File: config.mk
export PLATFORM = ihp-sg13g2
export DESIGN_NAME = audio_sample_fifo
export DESIGN_NICKNAME = d
export VERILOG_FILES = /design/src/rtl/discrete_audio_pkg.sv /design/src/rtl/audio_sample_ram.sv /design/src/rtl/audio_sample_fifo.sv
export SDC_FILE = /design/constraint.sdc
export NUM_CORES = 1
export LEC_CHECK = 0
export BUFFER_PORTS_ARGS = -buffer_cell sg13g2_buf_2
export CORE_MARGIN = 20
export CORE_UTILIZATION = 67
export CTS_BUF_LIST = sg13g2_buf_8
export CTS_CLUSTER_SIZE = 6
export DETAILED_ROUTE_END_ITERATION = 10
export HOLD_SLACK_MARGIN = 0.05
export PLACE_DENSITY = 0.89
export SLEW_MARGIN = 15
export SYNTH_ARGS = -nofsm -noshare
export SYNTH_HDL_FRONTEND = slang
export SYNTH_SLANG_ARGS = --single-unit
File: constraint.sdc
create_clock -name clk -period 3.6 [get_ports clk]
set_input_delay 0.18 -clock clk [delete_from_list [all_inputs] [get_ports clk]]
set_output_delay 0.18 -clock clk [all_outputs]
set_load 0.02 [all_outputs]
File: src/rtl/discrete_audio_pkg.sv
// Shared definitions for the discrete audio chain (filter, VCO, sample FIFO).
package discrete_audio_pkg;

    // Default sample width shared by the filter and VCO stages
    localparam int unsigned SampleWidth = 16;

    typedef logic signed [SampleWidth-1:0] sample_t;

endpackage

File: src/rtl/audio_sample_ram.sv
// DEPTH x WIDTH sample storage: one write port, one registered read port.
// The read register returns the write data when reading the address being
// written in the same cycle, so a freshly written head sample is visible
// one cycle later.
module audio_sample_ram #(
    parameter int unsigned WIDTH = 16,
    parameter int unsigned DEPTH = 8,
    localparam int unsigned AddrW = $clog2(DEPTH)
) (
    input  logic             i_clk,
    input  logic             i_reset_n,
    input  logic             i_we,
    input  logic [AddrW-1:0] i_waddr,
    input  logic [WIDTH-1:0] i_wdata,
    input  logic             i_re,
    input  logic [AddrW-1:0] i_raddr,
    output logic [WIDTH-1:0] o_rdata
);

    logic [WIDTH-1:0] r_mem [DEPTH];
    logic [WIDTH-1:0] r_rdata;

    // Storage array write; contents need no reset
    always_ff @(posedge i_clk) begin
        if (i_we) begin
            r_mem[i_waddr] <= i_wdata;
        end
    end

    // Registered read port, write-first on address collision; holds when not enabled
    always_ff @(posedge i_clk) begin
        if (!i_reset_n) begin
            r_rdata <= '0;
        end else if (i_re) begin
            if (i_we && (i_waddr == i_raddr)) begin
                r_rdata <= i_wdata;
            end else begin
                r_rdata <= r_mem[i_raddr];
            end
        end
    end

    assign o_rdata = r_rdata;

endmodule

File: src/rtl/audio_sample_fifo.sv
// Sample FIFO between the filter stage and the audio consumer.
// level counts every unread sample, including the one presented on out_sample.
// The RAM read register is the output register: it is reloaded with the new
// head whenever the head is consumed or the FIFO goes from empty to non-empty.
module audio_sample_fifo
    import discrete_audio_pkg::*;
#(
    parameter int unsigned WIDTH = SampleWidth,
    parameter int unsigned DEPTH = 8,
    localparam int unsigned PtrW = $clog2(DEPTH),
    localparam int unsigned LvlW = PtrW + 1
) (
    input  logic                    clk,
    input  logic                    reset_n,
    input  logic                    audio_clk_en,
    input  logic signed [WIDTH-1:0] in,
    output logic signed [WIDTH-1:0] out_sample,
    output logic                    out_valid,
    input  logic                    out_ready,
    output logic [LvlW-1:0]         level,
    output logic                    overflow
);

    localparam logic [LvlW-1:0] LvlFull = LvlW'(DEPTH);

    logic [PtrW-1:0]  r_wptr;
    logic [PtrW-1:0]  r_rptr;
    logic [LvlW-1:0]  r_level;
    logic             r_valid;
    logic             r_overflow;

    logic             w_full;
    logic             w_rd;
    logic             w_wr;
    logic             w_load;
    logic             w_ram_we;
    logic             w_ram_re;
    logic [PtrW-1:0]  w_rptr_next;
    logic [LvlW-1:0]  w_level_next;
    logic [WIDTH-1:0] w_rdata;

    // Handshake decode, next read pointer, next occupancy and head reload
    always_comb begin
        w_full      = (r_level == LvlFull);
        w_rd        = r_valid & out_ready;
        // A read in the same cycle frees a slot, so a full FIFO still accepts
        w_wr        = audio_clk_en & (~w_full | w_rd);
        w_rptr_next = r_rptr + PtrW'(w_rd);
        case ({w_wr, w_rd})
            2'b10:   w_level_next = r_level + LvlW'(1);
            2'b01:   w_level_next = r_level - LvlW'(1);
            default: w_level_next = r_level;
        endcase
        w_load      = (w_level_next != '0) & (w_rd | ~r_valid);
        // No storage activity while reset is asserted
        w_ram_we    = w_wr & reset_n;
        w_ram_re    = w_load & reset_n;
    end

    // Pointer, occupancy, valid and sticky overflow state
    always_ff @(posedge clk) begin
        if (!reset_n) begin
            r_wptr     <= '0;
            r_rptr     <= '0;
            r_level    <= '0;
            r_valid    <= 1'b0;
            r_overflow <= 1'b0;
        end else begin
            if (w_wr) begin
                r_wptr <= r_wptr + PtrW'(1);
            end
            r_rptr  <= w_rptr_next;
            r_level <= w_level_next;
            r_valid <= (w_level_next != '0);
            if (audio_clk_en && w_full && !w_rd) begin
                r_overflow <= 1'b1;
            end
        end
    end

    audio_sample_ram #(
        .WIDTH(WIDTH),
        .DEPTH(DEPTH)
    ) u_ram (
        .i_clk    (clk),
        .i_reset_n(reset_n),
        .i_we     (w_ram_we),
        .i_waddr  (r_wptr),
        .i_wdata  (in),
        .i_re     (w_ram_re),
        .i_raddr  (w_rptr_next),
        .o_rdata  (w_rdata)
    );

    assign out_sample = w_rdata;
    assign out_valid  = r_valid;
    assign level      = r_level;
    assign overflow   = r_overflow;

endmodule

# ---- Word-level counts from Yosys, hierarchy flattened
# Memories as Yosys holds them, arrays and structs flattened. A register that Yosys moved wholly into a read port is not among the register bits.
# Cells that the tools add are included.
dict set report totals {
  reg_bits 12
  mem_bits_rw 128
  n_memories 1
}
dict set report classes {
  add_sub_neg 4
  eq_ne 3
  mux 3
  bitwise 9
  reduce_logical 5
}
# memory depth width rd rd_clocked_by_memory_dff wr line
set memory_table {}
lappend memory_table {u_ram.r_mem 8 16 1 1 1 audio_sample_ram.sv:20} ;# logic [WIDTH-1:0] r_mem [DEPTH];
# operator n
set op_table {}
lappend op_table {{$pmux W4 S2} 1}
lappend op_table {{$and A1 B1 Y1} 5}
lappend op_table {{$add A4 B1 Y4 const B} 1}
lappend op_table {{$eq A4 B4 Y1 const B} 1}
lappend op_table {{$reduce_bool A4 Y1} 1}
lappend op_table {{$sub A4 B1 Y4 const B} 1}
lappend op_table {{$add A3 B1 Y3} 1}
lappend op_table {{$add A3 B1 Y3 const B} 1}
lappend op_table {{$eq A2 B1 Y1 const B} 1}
lappend op_table {{$eq A2 B2 Y1 const B} 1}
lappend op_table {{$logic_and A1 B1 Y1} 2}
lappend op_table {{$logic_not A1 Y1} 2}
lappend op_table {{$mux W1} 2}
lappend op_table {{$not A1 Y1} 2}
lappend op_table {{$or A1 B1 Y1} 2}

# ---- Longest topological paths before layout
# Gate-level depths: netlist of the first run.
dict set report logic_depth {
  depth_word 9
  ltp_mapped 10
}

# ---- Hierarchy
# From an unflattened synthesis of the first run, not the netlist that was laid out.
dict set report hier_totals {
  cells_unflattened 526
  hier_area_um2 13641.8
}
# mod n_inst cells_per_inst area_each_um2
set modules_own_cells {}
lappend modules_own_cells {audio_sample_ram 1 440 12321.0}
lappend modules_own_cells {audio_sample_fifo 1 86 1320.8}

# ---- Worst setup path before layout of the first run
# OpenSTA, ideal clock, no wires.
dict set report synth_timing {
  path_kind {reg2reg}
  start {register r_valid (netlist: out_valid)}
  end {register u_ram.r_rdata[0] (netlist: u_ram.o_rdata[0]), read port of u_ram.r_mem}
  setup_ns 0.130
  t_arrival_ns 1.235
  setup_slack_ns 2.236
  stages_incl_launch_ff 10
  cell_sequence {dfrbpq_1 > buf_8 > nand3_1 > nor2_2 > and4_1 > or4_1 > buf_8 > buf_8 > a221oi_1 > nor3_1}
}
dict set report synth_between {
  elab_chain_cells 8
  elab_cells_between_ends 12
  classes_between {add/sub (1); eq/ne (2); mux (1); bitwise (7); reduce/logical (1)}
}
# element line
set synth_lines {}
lappend synth_lines {{start: declaration} audio_sample_fifo.sv:29} ;# logic r_valid;
lappend synth_lines {{start signal: assignment} audio_sample_fifo.sv:74} ;# r_valid <= (w_level_next != '0);
lappend synth_lines {{$and A1 B1 Y1} audio_sample_fifo.sv:45} ;# w_rd = r_valid & out_ready;
lappend synth_lines {{$or A1 B1 Y1} audio_sample_fifo.sv:47} ;# w_wr = audio_clk_en & (~w_full | w_rd);
lappend synth_lines {{$and A1 B1 Y1} audio_sample_fifo.sv:47}
lappend synth_lines {{$eq A2 B1 Y1 / $eq A2 B2 Y1 (equally long branches)} audio_sample_fifo.sv:49} ;# case ({w_wr, w_rd})
lappend synth_lines {{$pmux W4 S2} audio_sample_fifo.sv:49}
lappend synth_lines {{$reduce_bool A4 Y1} audio_sample_fifo.sv:54} ;# w_load = (w_level_next != '0) & (w_rd | ~r_valid);
lappend synth_lines {{$and A1 B1 Y1} audio_sample_fifo.sv:54}
lappend synth_lines {{$and A1 B1 Y1} audio_sample_fifo.sv:57} ;# w_ram_re = w_load & reset_n;
lappend synth_lines {{end: declaration} audio_sample_ram.sv:21} ;# logic [WIDTH-1:0] r_rdata;
# Parallel ways exist; a longest one is shown, timed or not.
# A chain may end at the register's enable or synchronous reset.

# ---- Worst setup path in the final report of the first run
dict set report layout_timing {
  start {register r_valid (netlist: out_valid)}
  end {memory u_ram.r_mem[1][12]}
}
dict set report layout_between {
  elab_chain_cells 6
}
# element line
set layout_lines {}
lappend layout_lines {{$and A1 B1 Y1} audio_sample_fifo.sv:45}
lappend layout_lines {{$or A1 B1 Y1} audio_sample_fifo.sv:47}
lappend layout_lines {{$and A1 B1 Y1} audio_sample_fifo.sv:47}
lappend layout_lines {{$and A1 B1 Y1} audio_sample_fifo.sv:56} ;# w_ram_we = w_wr & reset_n;
lappend layout_lines {{$mux W1} audio_sample_ram.sv:25} ;# if (i_we) begin
lappend layout_lines {{$mux W1 (implied by the code)} audio_sample_ram.sv:26} ;# r_mem[i_waddr] <= i_wdata;
lappend layout_lines {{end: declaration} audio_sample_ram.sv:20}
# No other way between the ends.

==> results.cfg, run 1 <==
[yosys]
synthCells = 763
synth_largest_area_cell = dfrbpq_1
synth_top_area_frac = 0.4967
synth_area_mm2 = 0.01539
ys.flop_type = dfrbpq_1
synth_area_leaders = dfrbpq_1, mux2_1, o21ai_1, buf_8, a221oi_1
synth_cell_type_count = 33
ys_warn_count = 1
ys_ff_latch = 156
syn_area_per_cell_um2 = 20.17
synthTopCellsByCount = mux2_1, dfrbpq_1, o21ai_1, buf_1, nand3_1
ys_seq_area_frac = 0.4967
synth_most_common_cell = mux2_1

[run_status]
violations = max-fanout violations
run_status = finished, violations left

[critical_path]
critPathMaxStageDelay_ns = 0.39
required_ns = 3.78
path_cells = nand2_2 > nand3_1 > and2_1 > nand2_2 > buf_1 > nor3_1 > buf_1 > mux2_1
cp_slowest_cell = nor3_1
cp_top_family = simple AND/OR/NAND/NOR gates
cp-end-kind = flop
startpoint_type = flop
worst-setup-path-type = reg -> reg
crit_fanout = 8
path_buf_inv = 2
crit_arrival_ns = 2.34

[sta]
tightest_slew_ns = 0.6801
skew_ns = 0.006948
finalMaxSlewViolations = 0
final_hold_viol_count = 0
tns_ns = 0
drv_fanout = 1
slew_headroom = 0.7288
min_period_over_period = 0.5996
setup_viol = 0
max_freq_mhz = 463.3
rsz0062_at_grt = no
period_minus_slack_ns = 2.159

[final_layout]
diodes = 0
synthToLayoutAreaGrowth_pct = 15.14
fin_nets = 1032
fillers = 813
drive_above_1_share = 0.09862

[die]
start_util = 0.6904
rows = 39
die_h_um = 191.6
taps = 0
num_io_pins = 42
dieArea_mm2 = 0.03669
fp.coreArea_mm2 = 0.02229
die_w_um = 191.6

[clock_network]
cts_tree = done
clkTransAtPathRegs_ns = 0.03
insertion_delay_ns = 0.31
cts_max_level = 5
cts_hold_buf = 0
cts.sinks = 156
cts_setup_buffers = 0
cts_buffers = 49
cts_root_buffer = buf_8
cts-resized-gates = 0
cts_buffer_depth = 3

[detailed_routing]
num_vias = 6854
wire_per_inst_um = 31.37
drt_pre_antenna_iters = 5
vias_per_cell = 6.759
wirelength_um = 31810
ant_nets = 0
drc = 0
dr.first_iter.drc_count = 629

[placed_design]
gp_congestion = 0.5017
dp_hpwl_um = 22110
portBuffers = 41

[power]
pwr-share-clk = 0.287
power_density_mw_per_mm2 = 301.9
leakage_nw = 416.3
total_power_w = 0.005348
switchingPower_w = 0.001122
swShare = 0.2098
p_int_w = 0.004226
seqPwrFrac = 0.555
power.share.combinational = 0.158
peakVddDrop_mv = 2.674

[grt]
overflow = 0
grt_max_degree = 17
grt.total_usage = 0.1180
grt_pass1_wl_um = 49080
grt_pass1_vias = 6857
antenna_found_initial = 0

[run]
maxCapViolations = 0

[worst_hold_path]
min_path_type = in -> reg
## flip-flops by register name, indices dropped and copies added, names as in the netlist
name and flops:
level 4, out_valid 1, overflow 1, r_rptr 3
r_wptr 3, u_ram.o_rdata 16, u_ram.r_mem 128
## cells by family (layout without fill, tap and decap cells)
kind of cell | count (synthesis) | in the layout | share of synthesized area
muxes | 188 | 188 | 0.2217
and+or+nand+nor | 163 | 163 | 0.09999
DFF | 156 | 156 | 0.4967
AOI/OAI and AO/OA | 152 | 152 | 0.1041
buffers and inverters | 91 | 187 | 0.06580
xor gates and xnor gates | 12 | 12 | 0.01132
other | 1 | 156 | 0.0004717
## routing by layer
layer	part of all wire	wire length (um)	track usage
Metal5	0.0059	188	0.001824
Metal2	0.48	15340	0.2940
Metal3	0.42	13520	0.1783
Metal4	0.087	2767	0.01229
## layout make-up
| class | count | area (um^2) | area share |
|---|---|---|---|
| Sequential cell | 156 | 7642 | 0.4313 |
| Multi-Input combinational cell | 515 | 6726 | 0.3796 |
| Clock buffer | 49 | 1156 | 0.06523 |
| Tie cell | 156 | 1132 | 0.06390 |
| Timing Repair Buffer | 130 | 1018 | 0.05745 |
| Clock inverter | 4 | 21.77 | 0.001229 |
| Inverter | 4 | 21.77 | 0.001229 |
## path summary, 6_finish.rpt
| check | start | end | slack [ns] | depth (start not counted) |
|---|---|---|---|---|
| max | out_valid | u_ram.r_mem[1][12] | 1.44 | 8 |
| min | in[5] | u_ram.r_mem[1][5] | 0.10 | 2 |
| max reg2reg | out_valid | u_ram.r_mem[1][12] | 1.44 | 8 |
| min reg2reg | overflow | overflow | 0.29 | 2 |
## cell usage in the layout, fill, tap and decap left out
| cell | synthesis | routed |
|---|---|---|
| nor3_2 | 1 | 1 |
| a21o_1 | 20 | 20 |
| o21ai_1 | 75 | 75 |
| nand3_1 | 23 | 23 |
| a221oi_1 | 21 | 21 |
| inv_1 | 4 | 8 |
| and2_1 | 17 | 17 |
| or4_1 | 1 | 1 |
| buf_2 | 17 | 41 |
| nor2_2 | 2 | 2 |
| nor2_1 | 18 | 18 |
| nor4_1 | 12 | 12 |
| nor3_1 | 19 | 19 |
| or2_1 | 13 | 13 |
| nand2b_1 | 19 | 19 |
| nor2b_1 | 12 | 12 |
| and3_1 | 3 | 3 |
| nand2_1 | 8 | 8 |
| or3_1 | 1 | 1 |
| xnor2_1 | 12 | 12 |
| tiehi | 1 | 156 |
| nand4_1 | 7 | 7 |
| a22oi_1 | 14 | 14 |
| a21oi_2 | 2 | 2 |
| buf_8 | 13 | 49 |
| nor4_2 | 2 | 2 |
| nand2_2 | 3 | 3 |
| and4_1 | 2 | 2 |
| buf_1 | 41 | 89 |
| dfrbpq_1 | 156 | 156 |
| a21oi_1 | 20 | 20 |
| mux2_1 | 188 | 188 |
## per-stage QoR
stage	hold WS (ns)	utilization	instance area (um^2)	cells	setup slack (ns)
floorplan	0.2967	-	16510	918	2.236
global placement	0.2780	0.7420	16540	961	1.616
detailed placement	0.2808	0.7420	16540	961	1.515
CTS	0.08117	0.7949	17720	1014	1.482
global route	0.07267	0.7949	17720	1014	1.317
finish	0.1010	0.7949	17720	1014	1.441
## worst register-to-register path: stages (launching register included)
cell	delay [ns]
dfrbpq_1	0.27
nand2_2	0.16
nand3_1	0.10
and2_1	0.17
nand2_2	0.15
buf_1	0.23
nor3_1	0.39
buf_1	0.34
mux2_1	0.23
## power groups by stage
| stage | Combinational, W | Sequential, W | Clock [W] |
|---|---|---|---|
| 2_1_floorplan | 0.000645 | 0.00294 | 0 |
| 3_3_place_gp | 0.000777 | 0.00296 | 0 |
| 3_5_place_dp | 0.000806 | 0.00298 | 0 |
| 4_1_cts | 0.000829 | 0.00296 | 0.00153 |
| 5_1_grt | 0.000912 | 0.00299 | 0.00161 |
| 6_report | 0.000843 | 0.00297 | 0.00154 |
Note: power is estimated with default switching activity, not from simulation.
==> run 2, diff against run 1 <==
CORE_UTILIZATION = 62   (was 67)
PLACE_DENSITY = 0.83   (was 0.89)
clock period = 2.1 ns   (was 3.6 ns; I/O delays follow)
==> results.cfg, run 2 (synthesized netlist as in run 1, its figures left out) <==
[final_layout]
largest_register_ffs = 128
final_common_cell = mux2_1
mostFrequentLayoutCells = mux2_1, dfrbpq_1, tiehi
fin_area_mm2 = 0.01802
stdcell_count = 1037
drive_above_1_share = 0.1022
top_register = u_ram.r_mem
synthToLayoutAreaGrowth_pct = 17.10
fin_nets = 1055
diodes = 0

[die]
dieArea_mm2 = 0.03902
num_io_pins = 42
die_w_um = 197.5
rows = 40
start_util = 0.6484
taps = 0
die_h_um = 197.5
fp.coreArea_mm2 = 0.02373

[sta]
slew_headroom = 0.7805
skew_ns = 0.006873
min_period_over_period = 0.8988
rsz0062_at_grt = no
final_hold_viol_count = 0
period_minus_slack_ns = 1.887
drv_fanout = 1
tightest_slew_ns = 0.5505
setup_viol = 0
max_freq_mhz = 529.8
tns_ns = 0
finalMaxSlewViolations = 0

[detailed_routing]
vias_per_cell = 6.493
drt_pre_antenna_iters = 5
wirelength_um = 31740
ant_nets = 0
wire_per_inst_um = 30.60
num_vias = 6733
dr.first_iter.drc_count = 586
drc = 0

[critical_path]
path_buf_inv = 1
startpoint_type = flop
crit_fanout = 8
crit_arrival_ns = 2.07
path_cells = nand2_2 > nand3_1 > and2_1 > nand2_2 > nor4_2 > buf_2 > mux2_1
rrSetupSlack_ns = 0.21
cp-end-kind = flop
reg2reg_to = u_ram.r_mem[0][0]
reg2regPathDepth = 7
critPathMaxStageDelay_ns = 0.44
timing.rr.start = out_valid
path_common_cell = nand2_2
cp_slowest_cell = nor4_2
worst-setup-path-type = reg -> reg
cp_top_family = simple AND/OR/NAND/NOR gates
required_ns = 2.29

[run]
maxCapViolations = 0

[grt]
grt.total_usage = 0.1091
grt_pass1_vias = 6839
grt_pass1_wl_um = 48750
antenna_found_initial = 0
overflow = 0
grt_max_degree = 17

[clock_network]
cts_root_buffer = buf_8
cts_tree = done
cts-resized-gates = 0
cts_buffer_depth = 3
cts.sinks = 156
cts_max_level = 5
clkTransAtPathRegs_ns = 0.03
cts_buffers = 49
insertion_delay_ns = 0.31

[placed_design]
place_area_mm2 = 0.01665
dp_hpwl_um = 23790
dp_cells = 972
portBuffers = 41
gp_congestion = 0.5060

[power]
swShare = 0.2104
pwr-share-clk = 0.287
seqPwrFrac = 0.553
leakage_nw = 487.1
power_density_mw_per_mm2 = 510.5
power.share.combinational = 0.160
p_int_w = 0.007263
switchingPower_w = 0.001935
peakVddDrop_mv = 5.355

[worst_hold_path]
min_to = u_ram.o_rdata[3]
min_from = in[3]
holdPathStages = 3
min_path_type = in -> reg

[run_status]
run_status = finished, violations left
violations = max-fanout violations
==> run 2: changes by cell type in the layout (fill, tap and decap cells not counted), sizes merged <==
cell,delta
dlygate4sd3,+12
buf,+11
==> run 2: how the worst max path moves through the flow <==
stage	start	to	slack, ns	cells past startpoint
floorplan	out_valid	u_ram.o_rdata[0]	0.74	9
global placement	out_valid	u_ram.r_mem[4][2]	0.42	7
detailed placement	out_valid	u_ram.r_mem[0][0]	0.30	7
CTS	out_valid	u_ram.r_mem[0][0]	0.26	7
global route	out_valid	u_ram.o_rdata[8]	0.1	8
finish	out_valid	u_ram.r_mem[0][0]	0.21	7
==> run 2: timing repair <==
action | 4_1_cts | 5_1_grt
hold buffers | 12 | 0
hold endpoints to repair | 37 | 0
setup buffers | 0 | 0
==> run 2: metal layers <==
layer | track usage | wire, um | up-vias
Metal1 | - | - | 3265
Metal2 | 0.2741 | 16020 | 3127
Metal3 | 0.1685 | 13850 | 327
Metal4 | 0.005916 | 1776 | 14
Metal5 | 0.0003571 | 90 | -
==> run 2: tightest hold or removal path, cell delays in order <==
cell and delay (ns):
buf_2 0.07, nor4_1 0.05, nor3_1 0.10
==> run 2: stage by stage <==
| step | util | worst slack (ns) | hold WS [ns] | power, W |
|---|---|---|---|---|
| final | 0.7593 | 0.2126 | 0.08346 | 0.009199 |
| after global routing | 0.7593 | 0.09562 | 0.09394 | 0.009488 |
| after CTS | 0.7593 | 0.2615 | 0.06211 | 0.009163 |
| after detailed placement | 0.7014 | 0.2993 | 0.2838 | 0.006523 |
| after global placement | 0.7014 | 0.4190 | 0.2697 | 0.006437 |
| after floorplan | - | 0.7356 | 0.2967 | 0.006151 |
==> run 2: final cells by class <==
class	count	area (um^2)
multi-input combinational	515	6726
inverter	4	21.77
fill	938	5714
tie	156	1132
sequential	156	7642
clock inverter	4	21.77
clock buffer	49	1156
timing repair buffer	153	1319
==> run 2: power groups by stage <==
stage                     Combinational, W  Sequential, W  Clock, W
after CTS                          0.00144        0.00508   0.00264
final                              0.00147        0.00509   0.00264
after global placement             0.00136        0.00508         0
after floorplan                    0.00111        0.00505         0
after detailed placement           0.00141        0.00511         0
after global routing               0.00158        0.00513   0.00277
==> run 3, diff against run 2 <==
ABC_AREA = 1   (was unset)
PLACE_DENSITY = 0.84   (was 0.83)
==> results.cfg, run 3 <==
[run_status]
run_status = finished, violations left
violations = max-fanout violations

[final_layout]
fin_nets = 1282
fillers = 1047
mostFrequentLayoutCells = nand2_1, o21ai_1, dfrbpq_1, tiehi, buf_1
regArea_mm2 = 0.007642
drive_above_1_share = 0.1036
final_common_cell = nand2_1
largest_register_ffs = 128
synthToLayoutAreaGrowth_pct = 18.22
multi_input_area_mm2 = 0.005958
diodes = 0
fin_area_mm2 = 0.01738
top_register = u_ram.r_mem

[critical_path]
rrSetupSlack_ns = 0.33
worst-setup-path-type = in -> reg
reg2reg_to = u_ram.o_rdata[6]
crit_fanout = 8
worstSetupStartpoint = audio_clk_en
reg2regPathDepth = 13
timing.rr.start = out_valid
endpoint = u_ram.o_rdata[1]
required_ns = 2.28
startpoint_type = primary input
crit_arrival_ns = 1.97
cp-end-kind = flop

[clock_network]
cts_buffer_depth = 3
clkTransAtPathRegs_ns = 0.03
cts_buffers = 49
cts_setup_buffers = 0
cts_root_buffer = buf_8
cts.sinks = 156
cts_max_level = 5
cts_tree = done
insertion_delay_ns = 0.31

[grt]
grt_pass1_wl_um = 44070
grt_pass1_vias = 7069
antenna_found_initial = 0
overflow = 0
grt.total_usage = 0.1020
grt_max_degree = 17

[power]
power_density_mw_per_mm2 = 489.4
peakVddDrop_mv = 11.74
leakage_nw = 467.3
total_power_w = 0.008504

[die]
taps = 0
num_io_pins = 42
rows = 40
dieArea_mm2 = 0.03762
die_h_um = 194.0
die_w_um = 194.0
start_util = 0.6329
fp.coreArea_mm2 = 0.02322

[worst_hold_path]
min_from = reset_n
min_path_type = in -> reg

[sta]
rsz0062_at_grt = no
final_hold_viol_count = 0
min_period_over_period = 0.8542
period_minus_slack_ns = 1.794
setup_viol = 0
max_freq_mhz = 557.5
worst_slack_ns = 0.3062
tightest_slew_ns = 0.5842
drv_fanout = 1
slew_headroom = 0.7670
tns_ns = 0
finalMaxSlewViolations = 0
skew_ns = 0.007382

[placed_design]
pre_cts_ws_ns = 0.3695
place_area_mm2 = 0.01618
gp_congestion = 0.4815
portBuffers = 41
dp_hpwl_um = 20310

[detailed_routing]
wirelength_um = 27140
ant_nets = 0
vias_per_cell = 5.493
wl_metal3_um = 12170
wire_per_inst_um = 21.47
drc = 0
drt_pre_antenna_iters = 5
route.top_layer_used = Metal5
routed-wl-metal4_um = 1130
num_vias = 6943
dr.first_iter.drc_count = 414
wl_metal2_um = 13810

[yosys]
synth_cell_type_count = 25
ys.flop_type = dfrbpq_1
synth_area_leaders = dfrbpq_1, nand2_1, o21ai_1, nor2b_1, nand3_1
synthTopCellsByCount = nand2_1, o21ai_1, dfrbpq_1, nor2b_1, nand3_1
syn_area_per_cell_um2 = 15.00
synth_largest_area_cell = dfrbpq_1
ys_warn_count = 1
synth_area_mm2 = 0.01470
synth_most_common_cell = nand2_1
synthCells = 980
ys_seq_area_frac = 0.5199
synth_top_area_frac = 0.5199
ys_ff_latch = 156

[run]
maxCapViolations = 0
run 3: logic make-up after synthesis:
group,Yosys count,share of synthesized area
XOR/XNOR,7,0.006913
flip-flops,156,0.5199
AO/OA/AOI/OAI,187,0.1195
AND/OR/NAND/NOR,504,0.2790
other,1,0.0004938
buffers and inverters,125,0.07419
run 3: how the worst min path moves through the flow:
stage / endpoint / slack, ns / cells after the start
floorplan: overflow / 0.21 / 2
global placement: u_ram.r_mem[3][12] / 0.27 / 2
detailed placement: u_ram.r_mem[4][0] / 0.28 / 2
CTS: r_rptr[0] / 0.07 / 3
global route: r_rptr[0] / 0.09 / 3
finish: r_rptr[0] / 0.08 / 3
run 3: final cells by class:
cell class	count	share of cell area
Multi-Input combinational cell	698	0.3429
Tie cell	156	0.06516
Sequential cell	156	0.4398
Clock inverter	4	0.001253
Inverter	57	0.01806
Timing Repair Buffer	144	0.06630
Clock buffer	49	0.06651
run 3: power breakdown:
part / internal [W] / switching, W / total (W)
Combinational: 0.000468 / 0.000660 / 0.00113
Clock: 0.00171 / 0.000912 / 0.00262
Sequential: 0.00460 / 0.000152 / 0.00475
run 3: repair_timing:
action                    in CTS  in global routing
resized for setup              0                  0
hold endpoints to repair       2                  0
hold buffers                   1                  0
run 3: metal layers:
metal / vias to the layer above / GRT usage
Metal1: 3670 / -
Metal2: 3081 / 0.2513
Metal3: 190 / 0.1642
Metal4: 2 / 0.001921
Metal5: - / 0
run 3: critical path, stage by stage:
cell,delay (ns)
dlygate4sd3_1,0.36
buf_2,0.10
inv_1,0.04
nand3_1,0.26
xnor2_1,0.18
xnor2_1,0.13
nand2_1,0.08
nand2_1,0.06
nor2_2,0.04
nand2_2,0.03
nand2_2,0.11
buf_1,0.13
buf_1,0.13
nand2_1,0.06
nand2_1,0.09
nor2_1,0.07
run 3: per-stage QoR:
stage	hold WS [ns]	utilization	cells
floorplan	0.2150	-	1135
global placement	0.2746	0.6968	1210
detailed placement	0.2789	0.6968	1210
CTS	0.06947	0.7482	1264
global route	0.08598	0.7482	1264
finish	0.08315	0.7482	1264
